==> src/rtl/pad_share_if.sv <==
// Requester-side bundle of the shared-pad arbiter: per-requester request/drive/data in,
// one-hot grant, busy flag and synchronised pad input back out.
interface pad_share_if #(
    parameter int unsigned NumReq = 4
);
    logic [NumReq-1:0] req_i;
    logic [NumReq-1:0] oe_i;
    logic [NumReq-1:0] data_i;
    logic [NumReq-1:0] gnt_o;
    logic              busy_o;
    logic              rdata_o;

    modport master (output req_i, oe_i, data_i, input gnt_o, busy_o, rdata_o);
    modport slave  (input req_i, oe_i, data_i, output gnt_o, busy_o, rdata_o);
endinterface

==> src/rtl/pad_share_arbiter.sv <==
// Round-robin time-multiplexer of one pull-down pad cell between NumReq requesters, with
// bounded ownership and driver-off turnaround. PAD_SHARE_GLITCH_FILTER_EN adds an rdata_o filter.
module pad_share_arbiter #(
    parameter int unsigned NumReq     = 4,
    parameter int unsigned TurnCycles = 2,
    parameter int unsigned MaxHold    = 16
) (
    input  logic        clk_i,
    input  logic        rst_ni,
    pad_share_if.slave  bus,
    output logic        pad_oen_o,
    output logic        pad_i_o,
    output logic        pad_pen_o,
    input  logic        pad_o_i
);
    localparam int unsigned OwnW  = (NumReq > 1) ? $clog2(NumReq) : 1;
    localparam int unsigned HoldW = (MaxHold > 1) ? $clog2(MaxHold) : 1;
    localparam int unsigned TurnW = 4;

    localparam logic [1:0] StIdle = 2'd0;
    localparam logic [1:0] StTurn = 2'd1;
    localparam logic [1:0] StOwn  = 2'd2;

    localparam logic [OwnW-1:0]  LastInit = OwnW'(NumReq - 1);
    localparam logic [HoldW-1:0] HoldMax  = HoldW'(MaxHold - 1);
    localparam logic [TurnW-1:0] TurnInit = TurnW'(TurnCycles - 1);

    logic [1:0]        state_q, state_d;
    logic [OwnW-1:0]   owner_q, owner_d;
    logic [OwnW-1:0]   last_q, last_d;
    logic [TurnW-1:0]  turn_q, turn_d;
    logic [HoldW-1:0]  hold_q, hold_d;
    logic              won_q, won_d;
    logic [NumReq-1:0] gnt_q, gnt_d;
    logic              busy_q, busy_d;

    logic              arb_valid;
    logic [OwnW-1:0]   arb_idx;
    logic [OwnW-1:0]   scan_idx;
    logic [NumReq-1:0] own_oh;
    logic              other_req;
    logic              in_own;
    logic              oe_own;

    function automatic logic [NumReq-1:0] onehot(input logic [OwnW-1:0] idx);
        return {{(NumReq-1){1'b0}}, 1'b1} << idx;
    endfunction

    // Round-robin pick: first active request at or after last_q+1.
    always_comb begin
        arb_valid = 1'b0;
        arb_idx   = '0;
        scan_idx  = '0;
        for (int unsigned i = 0; i < NumReq; i++) begin
            scan_idx = OwnW'((32'(last_q) + 32'd1 + i) % NumReq);
            if (!arb_valid && bus.req_i[scan_idx]) begin
                arb_valid = 1'b1;
                arb_idx   = scan_idx;
            end
        end
    end

    assign own_oh    = onehot(owner_q);
    assign other_req = |(bus.req_i & ~own_oh);

    always_comb begin
        state_d = state_q;
        owner_d = owner_q;
        last_d  = last_q;
        turn_d  = turn_q;
        hold_d  = hold_q;
        won_d   = won_q;
        gnt_d   = '0;
        case (state_q)
            StIdle: begin
                if (arb_valid) begin
                    owner_d = arb_idx;
                    if (TurnCycles > 0) begin
                        state_d = StTurn;
                        turn_d  = TurnInit;
                        won_d   = 1'b1;
                    end else begin
                        state_d = StOwn;
                        hold_d  = '0;
                        gnt_d   = onehot(arb_idx);
                    end
                end
            end
            StTurn: begin
                if (turn_q == '0) begin
                    won_d = 1'b0;
                    // A winner from IDLE that still requests keeps its slot; otherwise re-arbitrate.
                    if (won_q && bus.req_i[owner_q]) begin
                        state_d = StOwn;
                        hold_d  = '0;
                        gnt_d   = own_oh;
                    end else if (arb_valid) begin
                        state_d = StOwn;
                        owner_d = arb_idx;
                        hold_d  = '0;
                        gnt_d   = onehot(arb_idx);
                    end else begin
                        state_d = StIdle;
                    end
                end else begin
                    turn_d = turn_q - 1'b1;
                end
            end
            StOwn: begin
                if (!bus.req_i[owner_q] || (hold_q == HoldMax && other_req)) begin
                    last_d = owner_q;
                    won_d  = 1'b0;
                    if (TurnCycles > 0) begin
                        state_d = StTurn;
                        turn_d  = TurnInit;
                    end else begin
                        state_d = StIdle;
                    end
                end else begin
                    gnt_d = own_oh;
                    if (hold_q != HoldMax) hold_d = hold_q + 1'b1;
                end
            end
            default: state_d = StIdle;
        endcase
        busy_d = (state_d != StIdle);
    end

    always_ff @(posedge clk_i or negedge rst_ni) begin
        if (!rst_ni) begin
            state_q <= StIdle;
            owner_q <= '0;
            last_q  <= LastInit;
            turn_q  <= '0;
            hold_q  <= '0;
            won_q   <= 1'b0;
            gnt_q   <= '0;
            busy_q  <= 1'b0;
        end else begin
            state_q <= state_d;
            owner_q <= owner_d;
            last_q  <= last_d;
            turn_q  <= turn_d;
            hold_q  <= hold_d;
            won_q   <= won_d;
            gnt_q   <= gnt_d;
            busy_q  <= busy_d;
        end
    end

    // Pad drive follows the registered state, so reset releases the driver immediately.
    assign in_own    = (state_q == StOwn);
    assign oe_own    = bus.oe_i[owner_q];
    assign pad_oen_o = in_own ? ~oe_own : 1'b1;
    assign pad_i_o   = in_own & oe_own & bus.data_i[owner_q];
    assign pad_pen_o = in_own & oe_own;

    assign bus.gnt_o  = gnt_q;
    assign bus.busy_o = busy_q;

    logic sync1_q, sync2_q;

    always_ff @(posedge clk_i or negedge rst_ni) begin
        if (!rst_ni) begin
            sync1_q <= 1'b0;
            sync2_q <= 1'b0;
        end else begin
            sync1_q <= pad_o_i;
            sync2_q <= sync1_q;
        end
    end

`ifdef PAD_SHARE_GLITCH_FILTER_EN
    logic filt_q, rdata_q;

    // Three consecutive chain samples must agree before rdata moves.
    always_ff @(posedge clk_i or negedge rst_ni) begin
        if (!rst_ni) begin
            filt_q  <= 1'b0;
            rdata_q <= 1'b0;
        end else begin
            filt_q <= sync2_q;
            if (sync1_q == sync2_q && sync2_q == filt_q) rdata_q <= sync2_q;
        end
    end

    assign bus.rdata_o = rdata_q;
`else
    assign bus.rdata_o = sync2_q;
`endif

endmodule

==> src/flat_wrapper.sv <==
// flat-port wrapper written by rule: the top's interface ports become plain ports
module pad_share_arbiter_flat 
#(
    parameter int unsigned NumReq     = 4,
    parameter int unsigned TurnCycles = 2,
    parameter int unsigned MaxHold    = 16
)
  (clk_i, rst_ni, pad_oen_o, pad_i_o, pad_pen_o, pad_o_i, bus_req_i, bus_oe_i, bus_data_i, bus_gnt_o, bus_busy_o, bus_rdata_o);
  pad_share_if #(.NumReq(NumReq)) bus_i ();
  input  logic clk_i;
  input  logic rst_ni;
  output logic pad_oen_o;
  output logic pad_i_o;
  output logic pad_pen_o;
  input  logic pad_o_i;
  input wire logic [$bits(bus_i.req_i)-1:0] bus_req_i;
  input wire logic [$bits(bus_i.oe_i)-1:0] bus_oe_i;
  input wire logic [$bits(bus_i.data_i)-1:0] bus_data_i;
  output wire logic [$bits(bus_i.gnt_o)-1:0] bus_gnt_o;
  output wire logic [$bits(bus_i.busy_o)-1:0] bus_busy_o;
  output wire logic [$bits(bus_i.rdata_o)-1:0] bus_rdata_o;
  assign bus_i.req_i = bus_req_i;
  assign bus_i.oe_i = bus_oe_i;
  assign bus_i.data_i = bus_data_i;
  assign bus_gnt_o = bus_i.gnt_o;
  assign bus_busy_o = bus_i.busy_o;
  assign bus_rdata_o = bus_i.rdata_o;
  pad_share_arbiter #(.NumReq(NumReq), .TurnCycles(TurnCycles), .MaxHold(MaxHold)) u_core (.clk_i(clk_i), .rst_ni(rst_ni), .bus(bus_i), .pad_oen_o(pad_oen_o), .pad_i_o(pad_i_o), .pad_pen_o(pad_pen_o), .pad_o_i(pad_o_i));
endmodule
==> config.mk <==
export PLATFORM = ihp-sg13g2
export DESIGN_NAME = pad_share_arbiter_flat
export DESIGN_NICKNAME = d
export VERILOG_FILES = /design/src/rtl/pad_share_if.sv /design/src/rtl/pad_share_arbiter.sv /design/src/flat_wrapper.sv
export SDC_FILE = /design/constraint.sdc
export NUM_CORES = 1
export LEC_CHECK = 0
export BUFFER_PORTS_ARGS = -buffer_cell sg13g2_buf_4
export CAP_MARGIN = 30
export CORE_MARGIN = 25
export CORE_UTILIZATION = 35
export CTS_CLUSTER_DIAMETER = 60
export DETAILED_ROUTE_END_ITERATION = 16
export PLACE_DENSITY_LB_ADDON = 0.05
export SETUP_SLACK_MARGIN = 0.2
export SYNTH_ARGS = -nofsm -noshare
export SYNTH_HDL_FRONTEND = slang
export SYNTH_SLANG_ARGS = --single-unit
==> constraint.sdc <==
create_clock -name clk_i -period 1.1 [get_ports clk_i]
set_input_delay 0.055 -clock clk_i [delete_from_list [all_inputs] [get_ports clk_i]]
set_output_delay 0.055 -clock clk_i [all_outputs]
set_load 0.01 [all_outputs]
* Word-level counts from Yosys, hierarchy flattened
Cells that the tools add are included.
** Storage, ports and cells
- Register bits after elaboration :: 22
- Bits of input ports :: 15
- Output and inout port bits :: 9
- Logic and storage cells :: 114
** Operators by class
- Add/sub/neg operators :: 6
- Order comparisons :: 5
- Equality and inequality tests :: 12
- Shift-type cells :: 2
- Muxes and demuxes :: 52
- Bitwise gates (word level) :: 5
- Reduce and logical (&&, ||, !) cells :: 22
** Operators with widths (count)
- two-way mux 4 bit :: 12
- two-way mux 2 bit :: 12
- case mux 4 bit (2 select lines) :: 2
- < comparator 2 x 3 -> 1 bit (second input constant) :: 5
- two-way mux 1 bit :: 15
- binary-select mux 1 bit (select 2 bit) :: 7
- case mux 4 bit (3 select lines) :: 1
- != test 2 bit (second input constant) :: 5
- AND reduction 4 bit :: 2
- left shift 1 x 2 -> 4 bit (first input constant) :: 2
- case mux 2 bit (3 select lines) :: 1
- nonzero test 2 bit :: 3
- logical AND 1 bit :: 5
- AND reduction 5 bit :: 1
- adder 2 x 1 -> 2 bit (second input constant) :: 2
- adder 2 bit (second input constant) :: 2
- adder 4 x 1 -> 4 bit (second input constant) :: 1
- AND 4 bit :: 1
- equality test 4 bit (second input constant) :: 1
- zero test 1 bit :: 4
- zero test 4 bit :: 1
- != test 2 x 1 -> 1 bit (second input constant) :: 2
- != test 4 bit (second input constant) :: 1
- inverter 4 bit :: 1
- other kinds (14) :: 15

* Longest topological paths before layout
Gate-level depths: netlist of the first run.
- Word-level depth :: 18
- Depth in mapped cells :: 7
- Gate-level depth less buffers :: 5

* Least setup slack after synthesis of the first run
OpenSTA, ideal clock, no wires.
- Path kind :: register -> register
- From :: reg u_core.owner_q[0]
- To :: reg u_core.owner_q[1]
- Library setup time :: 0.118 ns
- Arrival :: 0.979 ns
- Data required time :: 0.982 ns
- Slack :: 0.003 ns
- Cell stages (with the launch flop) :: 7
- Path through :: dfrbpq_1 > buf_8 > mux4_1 > and2_1 > o21ai_1 > nand2_2 > mux2_1
** Between the ends
- Cells in the longest elaborated chain, start to end :: 5
** Ends and longest elaborated chain
- from (decl) :: RTL line pad_share_arbiter.sv:29 : logic [OwnW-1:0] owner_q, owner_d;
- from (signal assigned) :: RTL line pad_share_arbiter.sv:141 : owner_q <= owner_d;
- binary-select mux 1 bit (select 2 bit) :: RTL line pad_share_arbiter.sv:93 : if (won_q && bus.req_i[owner_q]) begin
- two-way mux 1 bit (implied by the code) :: RTL line pad_share_arbiter.sv:93
- logical AND 1 bit :: RTL line pad_share_arbiter.sv:93
- != test 2 bit (no source line)
- AND reduction 3 bit (no source line)
Every way passes these cells. The select of a mux whose other input is x is not followed.
A chain may end at the register's enable or synchronous reset.

* Worst setup path in the final report of the first run
- From :: reg u_core.hold_q[3]
- To :: reg u_core.last_q[1]
** Between the ends
- Cells in the longest elaborated chain, start to end :: 4
** Ends and longest elaborated chain
- from (decl) :: RTL line pad_share_arbiter.sv:32 : logic [HoldW-1:0] hold_q, hold_d;
- from (signal assigned) :: RTL line pad_share_arbiter.sv:144 : hold_q <= hold_d;
- equality test 4 bit :: RTL line pad_share_arbiter.sv:110 : if (!bus.req_i[owner_q] || (hold_q == HoldMax && other_req)) begin
- logical AND 1 bit :: RTL line pad_share_arbiter.sv:110
- logical OR 1 bit :: RTL line pad_share_arbiter.sv:110
- AND reduction 2 bit (no source line)
- to (signal assigned) :: RTL line pad_share_arbiter.sv:133 : last_q <= LastInit;
- to (signal assigned) :: RTL line pad_share_arbiter.sv:142 : last_q <= last_d;
- to (decl) :: RTL line pad_share_arbiter.sv:30 : logic [OwnW-1:0] last_q, last_d;
Every way passes these cells.

==> results.md, run 1 <==
* Final setup fails at 4
* Final Cell Area at 0.003235 sq mm
* Leak at around 220 nW
* Pwr dens at 1070 mW/mm^2
* # diodes at 0
* Seq cells post-synth at 22
* CP Capture Type: register
* Top cell type's share of synthesized area at 0.4426
* Root Buffer: buf_4
* First-pass GRT wire length at 8092 microns
* DR pass1 iterations at 4
* Synth Warn # at 1
* Drt drc at 0
* CP Launch Type: register
* FMAX at 870.6 MHz
* Synth area leaders: dfrbpq_1 (44%), mux4_1 (4.7%), mux2_1 (4.5%)
* Area grow syn2layout at 32.86%
* Die height at 133.4 microns
* Number of global-route vias before repair at 1269
* Initial Utilization at 0.3715
* Clk sinks at 22
* I/O pin count at 24
* Routed WL per cell at 23.49 microns
* Num CTS Buffers at 5
* Fin Setup TNS at -119.1 ps
* Final estimated routing congestion in global placement at 0.4789
* Min cycle time layout at 1149 ps
* Main synth FF type: dfrbpq_1
* Hold Path Class: primary input to asynchronous set/reset pin
* Clock tree buffer depth at 2
* Failing checks: negative setup slack
* Clock slew at reported path FFs at 40 ps
* Cells after Synth at 146
* Slew Limit Fails at 0
* Crit path max-delay cell type: or4_2
* Clock insertion delay at the later pin of the skew report at 190 ps
* Synthesized area per cell at 16.68 sq um
* Metal3 usage at 0.06160
* Initial antenna violation count at 0
* Max FO, Critical Path at 4
* Final hold violation count at 0
* Well-tap cell count at 0
* Normalized max-slew margin at 0.8796
* Most frequent cell after synthesis: dfrbpq_1
* Post-route ant nets at 0
* Final nets at 232
* Kind of critical path: register to register
* GR peak layer: Metal2
* Max-fanout violation count at 0
* Largest net degree at the start of global routing at 9
* Crit path buf inv count at 1
* Share of layout cells above drive strength 1 at 0.2857
* Netlist Area Pre-Place at around 0.0024 sq mm
* Final cycle utilization of the critical path at 1.044
* Status: complete, but fails checks
* Least-Margin Pin Slew at a little over 300 ps
* Metal4 GRT Util at 0.0002599
* Hpwl dp at 4045 microns
* Metal2 usage at 0.1066
* Required time of the critical path at ~1200 ps
* Worst path cell trace: nand4_1 > or2_1 > or4_2 > buf_1 > nand2_2 > mux2_1
* GRT overflow at 0
* Post-synth cell types at 33
* Core Box Area at between 0.006 and 0.007 sq mm
* Die width at 133.4 microns
* Post-synth top cells: dfrbpq_1 (22), nand2_1 (12), o21ai_1 (12)
* Sequential share of the synthesized area at 0.4426
* Initial drt markers at 54
* Final worst slack at -48.59 ps
* # port buffers at 23
* Syn Nets at between 150 and 200
* Largest stage delay on the critical path at between 200 and 300 ps
* Final wirelength at about 5000 microns
* Vias/cell at 5.820
* Via Count at 1263
* Worst path top cell family by delay: simple AND/OR/NAND/NOR gates
* Peak VDD IR at 0.006723 V
* H-tree levels at 2
* Clock Skew at 1.742 ps
* Total GRT Usage at 0.04079
* Post-Place Cell Area at 0.002932 sq mm
* Max-cap violations at 0
* Fin Hold WS at ~80 ps
* Final core occ at 0.4936
* CTS tree: done
* Std cell rows at 21
* Die ar. at 0.01780 sq mm
* RSZ-0062 raised after global routing: true
* Area leader, netlist: dfrbpq_1
* Tot Pwr at between 3 and 4 mW
* CP arrival at between 1000 and 1500 ps
## report_power, final
group	total, mW	internal [mW]	switching [mW]
Combinational	1.52	0.830	0.690
Clock	0.345	0.173	0.172
Sequential	1.60	1.47	0.124
## stage by stage
step | instances | worst slack [ps]
after global routing | 217 | -101.1
final | 217 | -48.59
after global placement | 193 | -55.66
after CTS | 212 | -6.250
after detailed placement | 193 | -112.3
after floorplan | 146 | 10.03
## sequential cells by signal (all words and copies together) (netlist names)
register            count
u_core.bus.busy_o       1
u_core.bus.gnt_o        4
u_core.bus.rdata_o      1
u_core.hold_q           4
u_core.last_q           2
u_core.owner_q          2
u_core.state_q          2
u_core.sync1_q          1
u_core.turn_q           4
u_core.won_q            1
## final cells by class
cell class | count | area, sq um
clock buffer | 5 | 72.58
clock inverter | 2 | 10.89
fill | 408 | 3319
inverter | 9 | 48.99
multi-input combinational | 109 | 1265
sequential | 22 | 1090
timing repair buffer | 70 | 747.5
## repair_timing
item	in CTS	in global routing
gates resized for setup	14	3
pin swaps	15	11
hold buffers	1	0
setup buffers	11	5
endpoints found under the setup margin	23	23
endpoints found under the hold margin	1	0
## per-layer routing
layer	part of all wire	vias up	wire length, microns
Metal2	0.55	558	2800
Metal4	0.026	0	134
Metal5	0	-	0
Metal3	0.42	23	2162
Metal1	-	682	-
## placed cells by master, fill, tap and decap left out, drive strengths merged
cell,instances
a21oi,5
dlygate4sd3,1
a221oi,2
or2,10
nand3,6
or4,2
and2,4
nor2,7
o21ai,12
buf,74
nor3,5
nor2b,4
nand4,6
nand3b,2
mux4,3
mux2,6
and3,1
or3,1
and4,1
nand2,13
dfrbpq,22
inv,11
a21o,4
nand2b,9
a22oi,3
nor4,3
## worst paths after layout
path	from	endpoint	slack, ps	cells past startpoint
setup / recovery	u_core.hold_q[3]	u_core.last_q[1]	-50	6
hold / removal	rst_ni	u_core.state_q[0]	80	1
setup reg to reg	u_core.hold_q[3]	u_core.last_q[1]	-50	6
hold reg to reg	u_core.sync1_q	u_core.bus.rdata_o	200	0
max in group asynchronous	rst_ni	u_core.bus.gnt_o[0]	740	2
min in group clk_i	u_core.sync1_q	u_core.bus.rdata_o	200	0
## cell families after synthesis
group / share of synthesized area
AOI/OAI and AO/OA: 0.1102
buffers and inverters: 0.05589
and+or+nand+nor: 0.2996
DFF: 0.4426
muxes: 0.09166
No activity file was read; power rests on OpenSTA's default activity.
==> inputs of run 2 (changes only) <==
HOLD_SLACK_MARGIN = 0.12   (was default)
clock period = 1.4 ns   (was 1.1 ns; I/O delays follow)
==> results.md, run 2 (synthesis results as in run 1) <==
* H-tree levels at 2
* Drt drc at 0
* Total GRT Usage at 0.03699
* Peak VDD IR at 0.01066 V
* Slew Limit Fails at 0
* I/O pin count at 24
* Die ar. at roughly 0.018 sq mm
* Least-Margin Pin Slew at around 350 ps
* Final worst slack at between 200 and 250 ps
* Sequential Area at 0.001089 sq mm
* Pwr dens at 856.9 mW/mm^2
* Area of the multi-input gates at roughly 0.0012 sq mm
* Area grow syn2layout at 22.73%
* Post-Layout Cell Count at about 190
* Min cycle time layout at 1156 ps
* Well-tap cell count at 0
* Root Buffer: buf_4
* Post-route ant nets at 0
* Placement Setup Slack at 92.65 ps
* Max-cap violations at 0
* RSZ-0062 raised after global routing: true
* Via Count at about 1200
* Worst R2R Start: u_core.hold_q[2]
* Crit path max-delay cell type: dfrbpq_2
* Commonest non-fill, non-tap cell in the layout: buf_4
* Largest stage delay on the critical path at 230 ps
* Die width at 133.4 microns
* FILL cells at about 400
* Max-fanout violation count at 0
* Clock Skew at approximately 7.5 ps
* Fin Hold WS at 201.7 ps
* Hpwl dp at 3674 microns
* Initial drt markers at 73
* CP Capture Type: register
* R2R Setup Slk at 240 ps
* CP Launch Type: register
* HP Start: u_core.sync1_q
* First-pass GRT wire length at around 7300 microns
* Hold Path Class: register to register
* Final hold violation count at 0
* Routed WL per cell at 25.05 microns
* Leak at ~240 nW
* Hold worst-path end: u_core.bus.rdata_o
* GRT overflow at 0
* Required time of the critical path at 1470 ps
* Core Box Area at 0.006554 sq mm
* Max FO, Critical Path at 6
* FMAX at 865.2 MHz
* Die height at around 130 microns
* DR pass1 iterations at 4
* Final setup fails at 0
* Worst reg2reg path endpoint: u_core.turn_q[0]
* Fin Setup TNS at 0 ps
* # diodes at 0
* Number of global-route vias before repair at 1172
* Placed Instances at 171
* Num CTS Buffers at 5
* Final cycle utilization of the critical path at 0.8256
* Initial Utilization at 0.3715
* Final wirelength at 4809 microns
* Std cell rows at 21
* Cells on Worst Hold Path at 0
* Final estimated routing congestion in global placement at 0.4796
* CP arrival at between 1000 and 1500 ps
* Share of layout cells above drive strength 1 at 0.2656
* Normalized max-slew margin at 0.8615
* Clk sinks at 22
* Initial antenna violation count at 0
* Kind of critical path: register to register
* Clock slew at reported path FFs at 50 ps
* Worst path cell trace: nand4_1 > or2_1 > or4_2 > nand3_1 > buf_4 > mux2_1
* Clock insertion delay at the later pin of the skew report at 190 ps
* Status: finished, final reports clean
* CTS tree: done
* Clock tree buffer depth at 2
* # port buffers at 23
* Largest net degree at the start of global routing at 9
* Vias/cell at 6.068
* Final nets at 207
* Worst Reg-to-Reg Cells at 6
* Commonest cells after routing, fill and taps aside: buf_4 (29), buf_1 (16), dfrbpq_1 (16)
run 2: cell types whose count changed in the layout (fill, tap and decap cells not counted), moves of 2 or more:
cell / before / now
a21oi_1: 3 / 5
a21oi_2: 2 / 0
buf_1: 38 / 16
buf_8: 3 / 0
nand2_1: 9 / 12
nand2_2: 4 / 1
run 2: what timing repair did:
action,CTS,global route
resized for setup,2,9
hold endpoints to repair,4,0
pin swaps,0,4
hold buffers,2,0
setup buffers,2,10
cloned,0,0
setup endpoints to repair,14,13
run 2: stage by stage:
| step | area [sq um] | power, mW | utilization |
|---|---|---|---|
| final | 2988 | 2.561 | 0.4560 |
| after global routing | 2988 | 2.712 | 0.4560 |
| after CTS | 2883 | 2.499 | 0.4399 |
| after detailed placement | 2740 | 2.181 | 0.4181 |
| after global placement | 2740 | 2.170 | 0.4181 |
| after floorplan | 2435 | 1.953 | - |
run 2: worst max-delay path by stage:
stage	from	to	slack [ps]	cells past startpoint
finish	u_core.hold_q[2]	u_core.turn_q[0]	240	6
floorplan	u_core.owner_q[0]	u_core.owner_q[1]	300	6
global placement	u_core.owner_q[0]	u_core.turn_q[0]	150	5
CTS	u_core.hold_q[2]	u_core.turn_q[0]	200	6
global route	u_core.state_q[1]	pad_i_o	190	4
detailed placement	u_core.owner_q[0]	u_core.owner_q[1]	90	5
run 2: final cells by class:
cell class / count / area share
inverters: 9 / 0.01639
flip-flops and latches: 22 / 0.3643
repair buffers: 45 / 0.1755
clock inverters: 2 / 0.003643
clock buffers: 5 / 0.02429
multi-input cells: 109 / 0.4159
run 2: layer usage:
layer,vias to the layer above,GRT usage,part of all wire,wire length (microns)
Metal1,631,-,-,-
Metal2,520,0.09436,0.57,2719
Metal3,14,0.05780,0.42,2034
Metal4,0,0,0.011,55
Metal5,-,0,0,0
run 2: power breakdown:
group | internal (mW) | switching (mW)
Clock | 0.136 | 0.138
Combinational | 0.542 | 0.441
Sequential | 1.15 | 0.149
run 2: worst max-delay path: cells and delay by family (launching register included):
family,cells,cell delay (ps)
simple gates,4,610
flops,1,230
buf+inv,1,110
mux,1,90
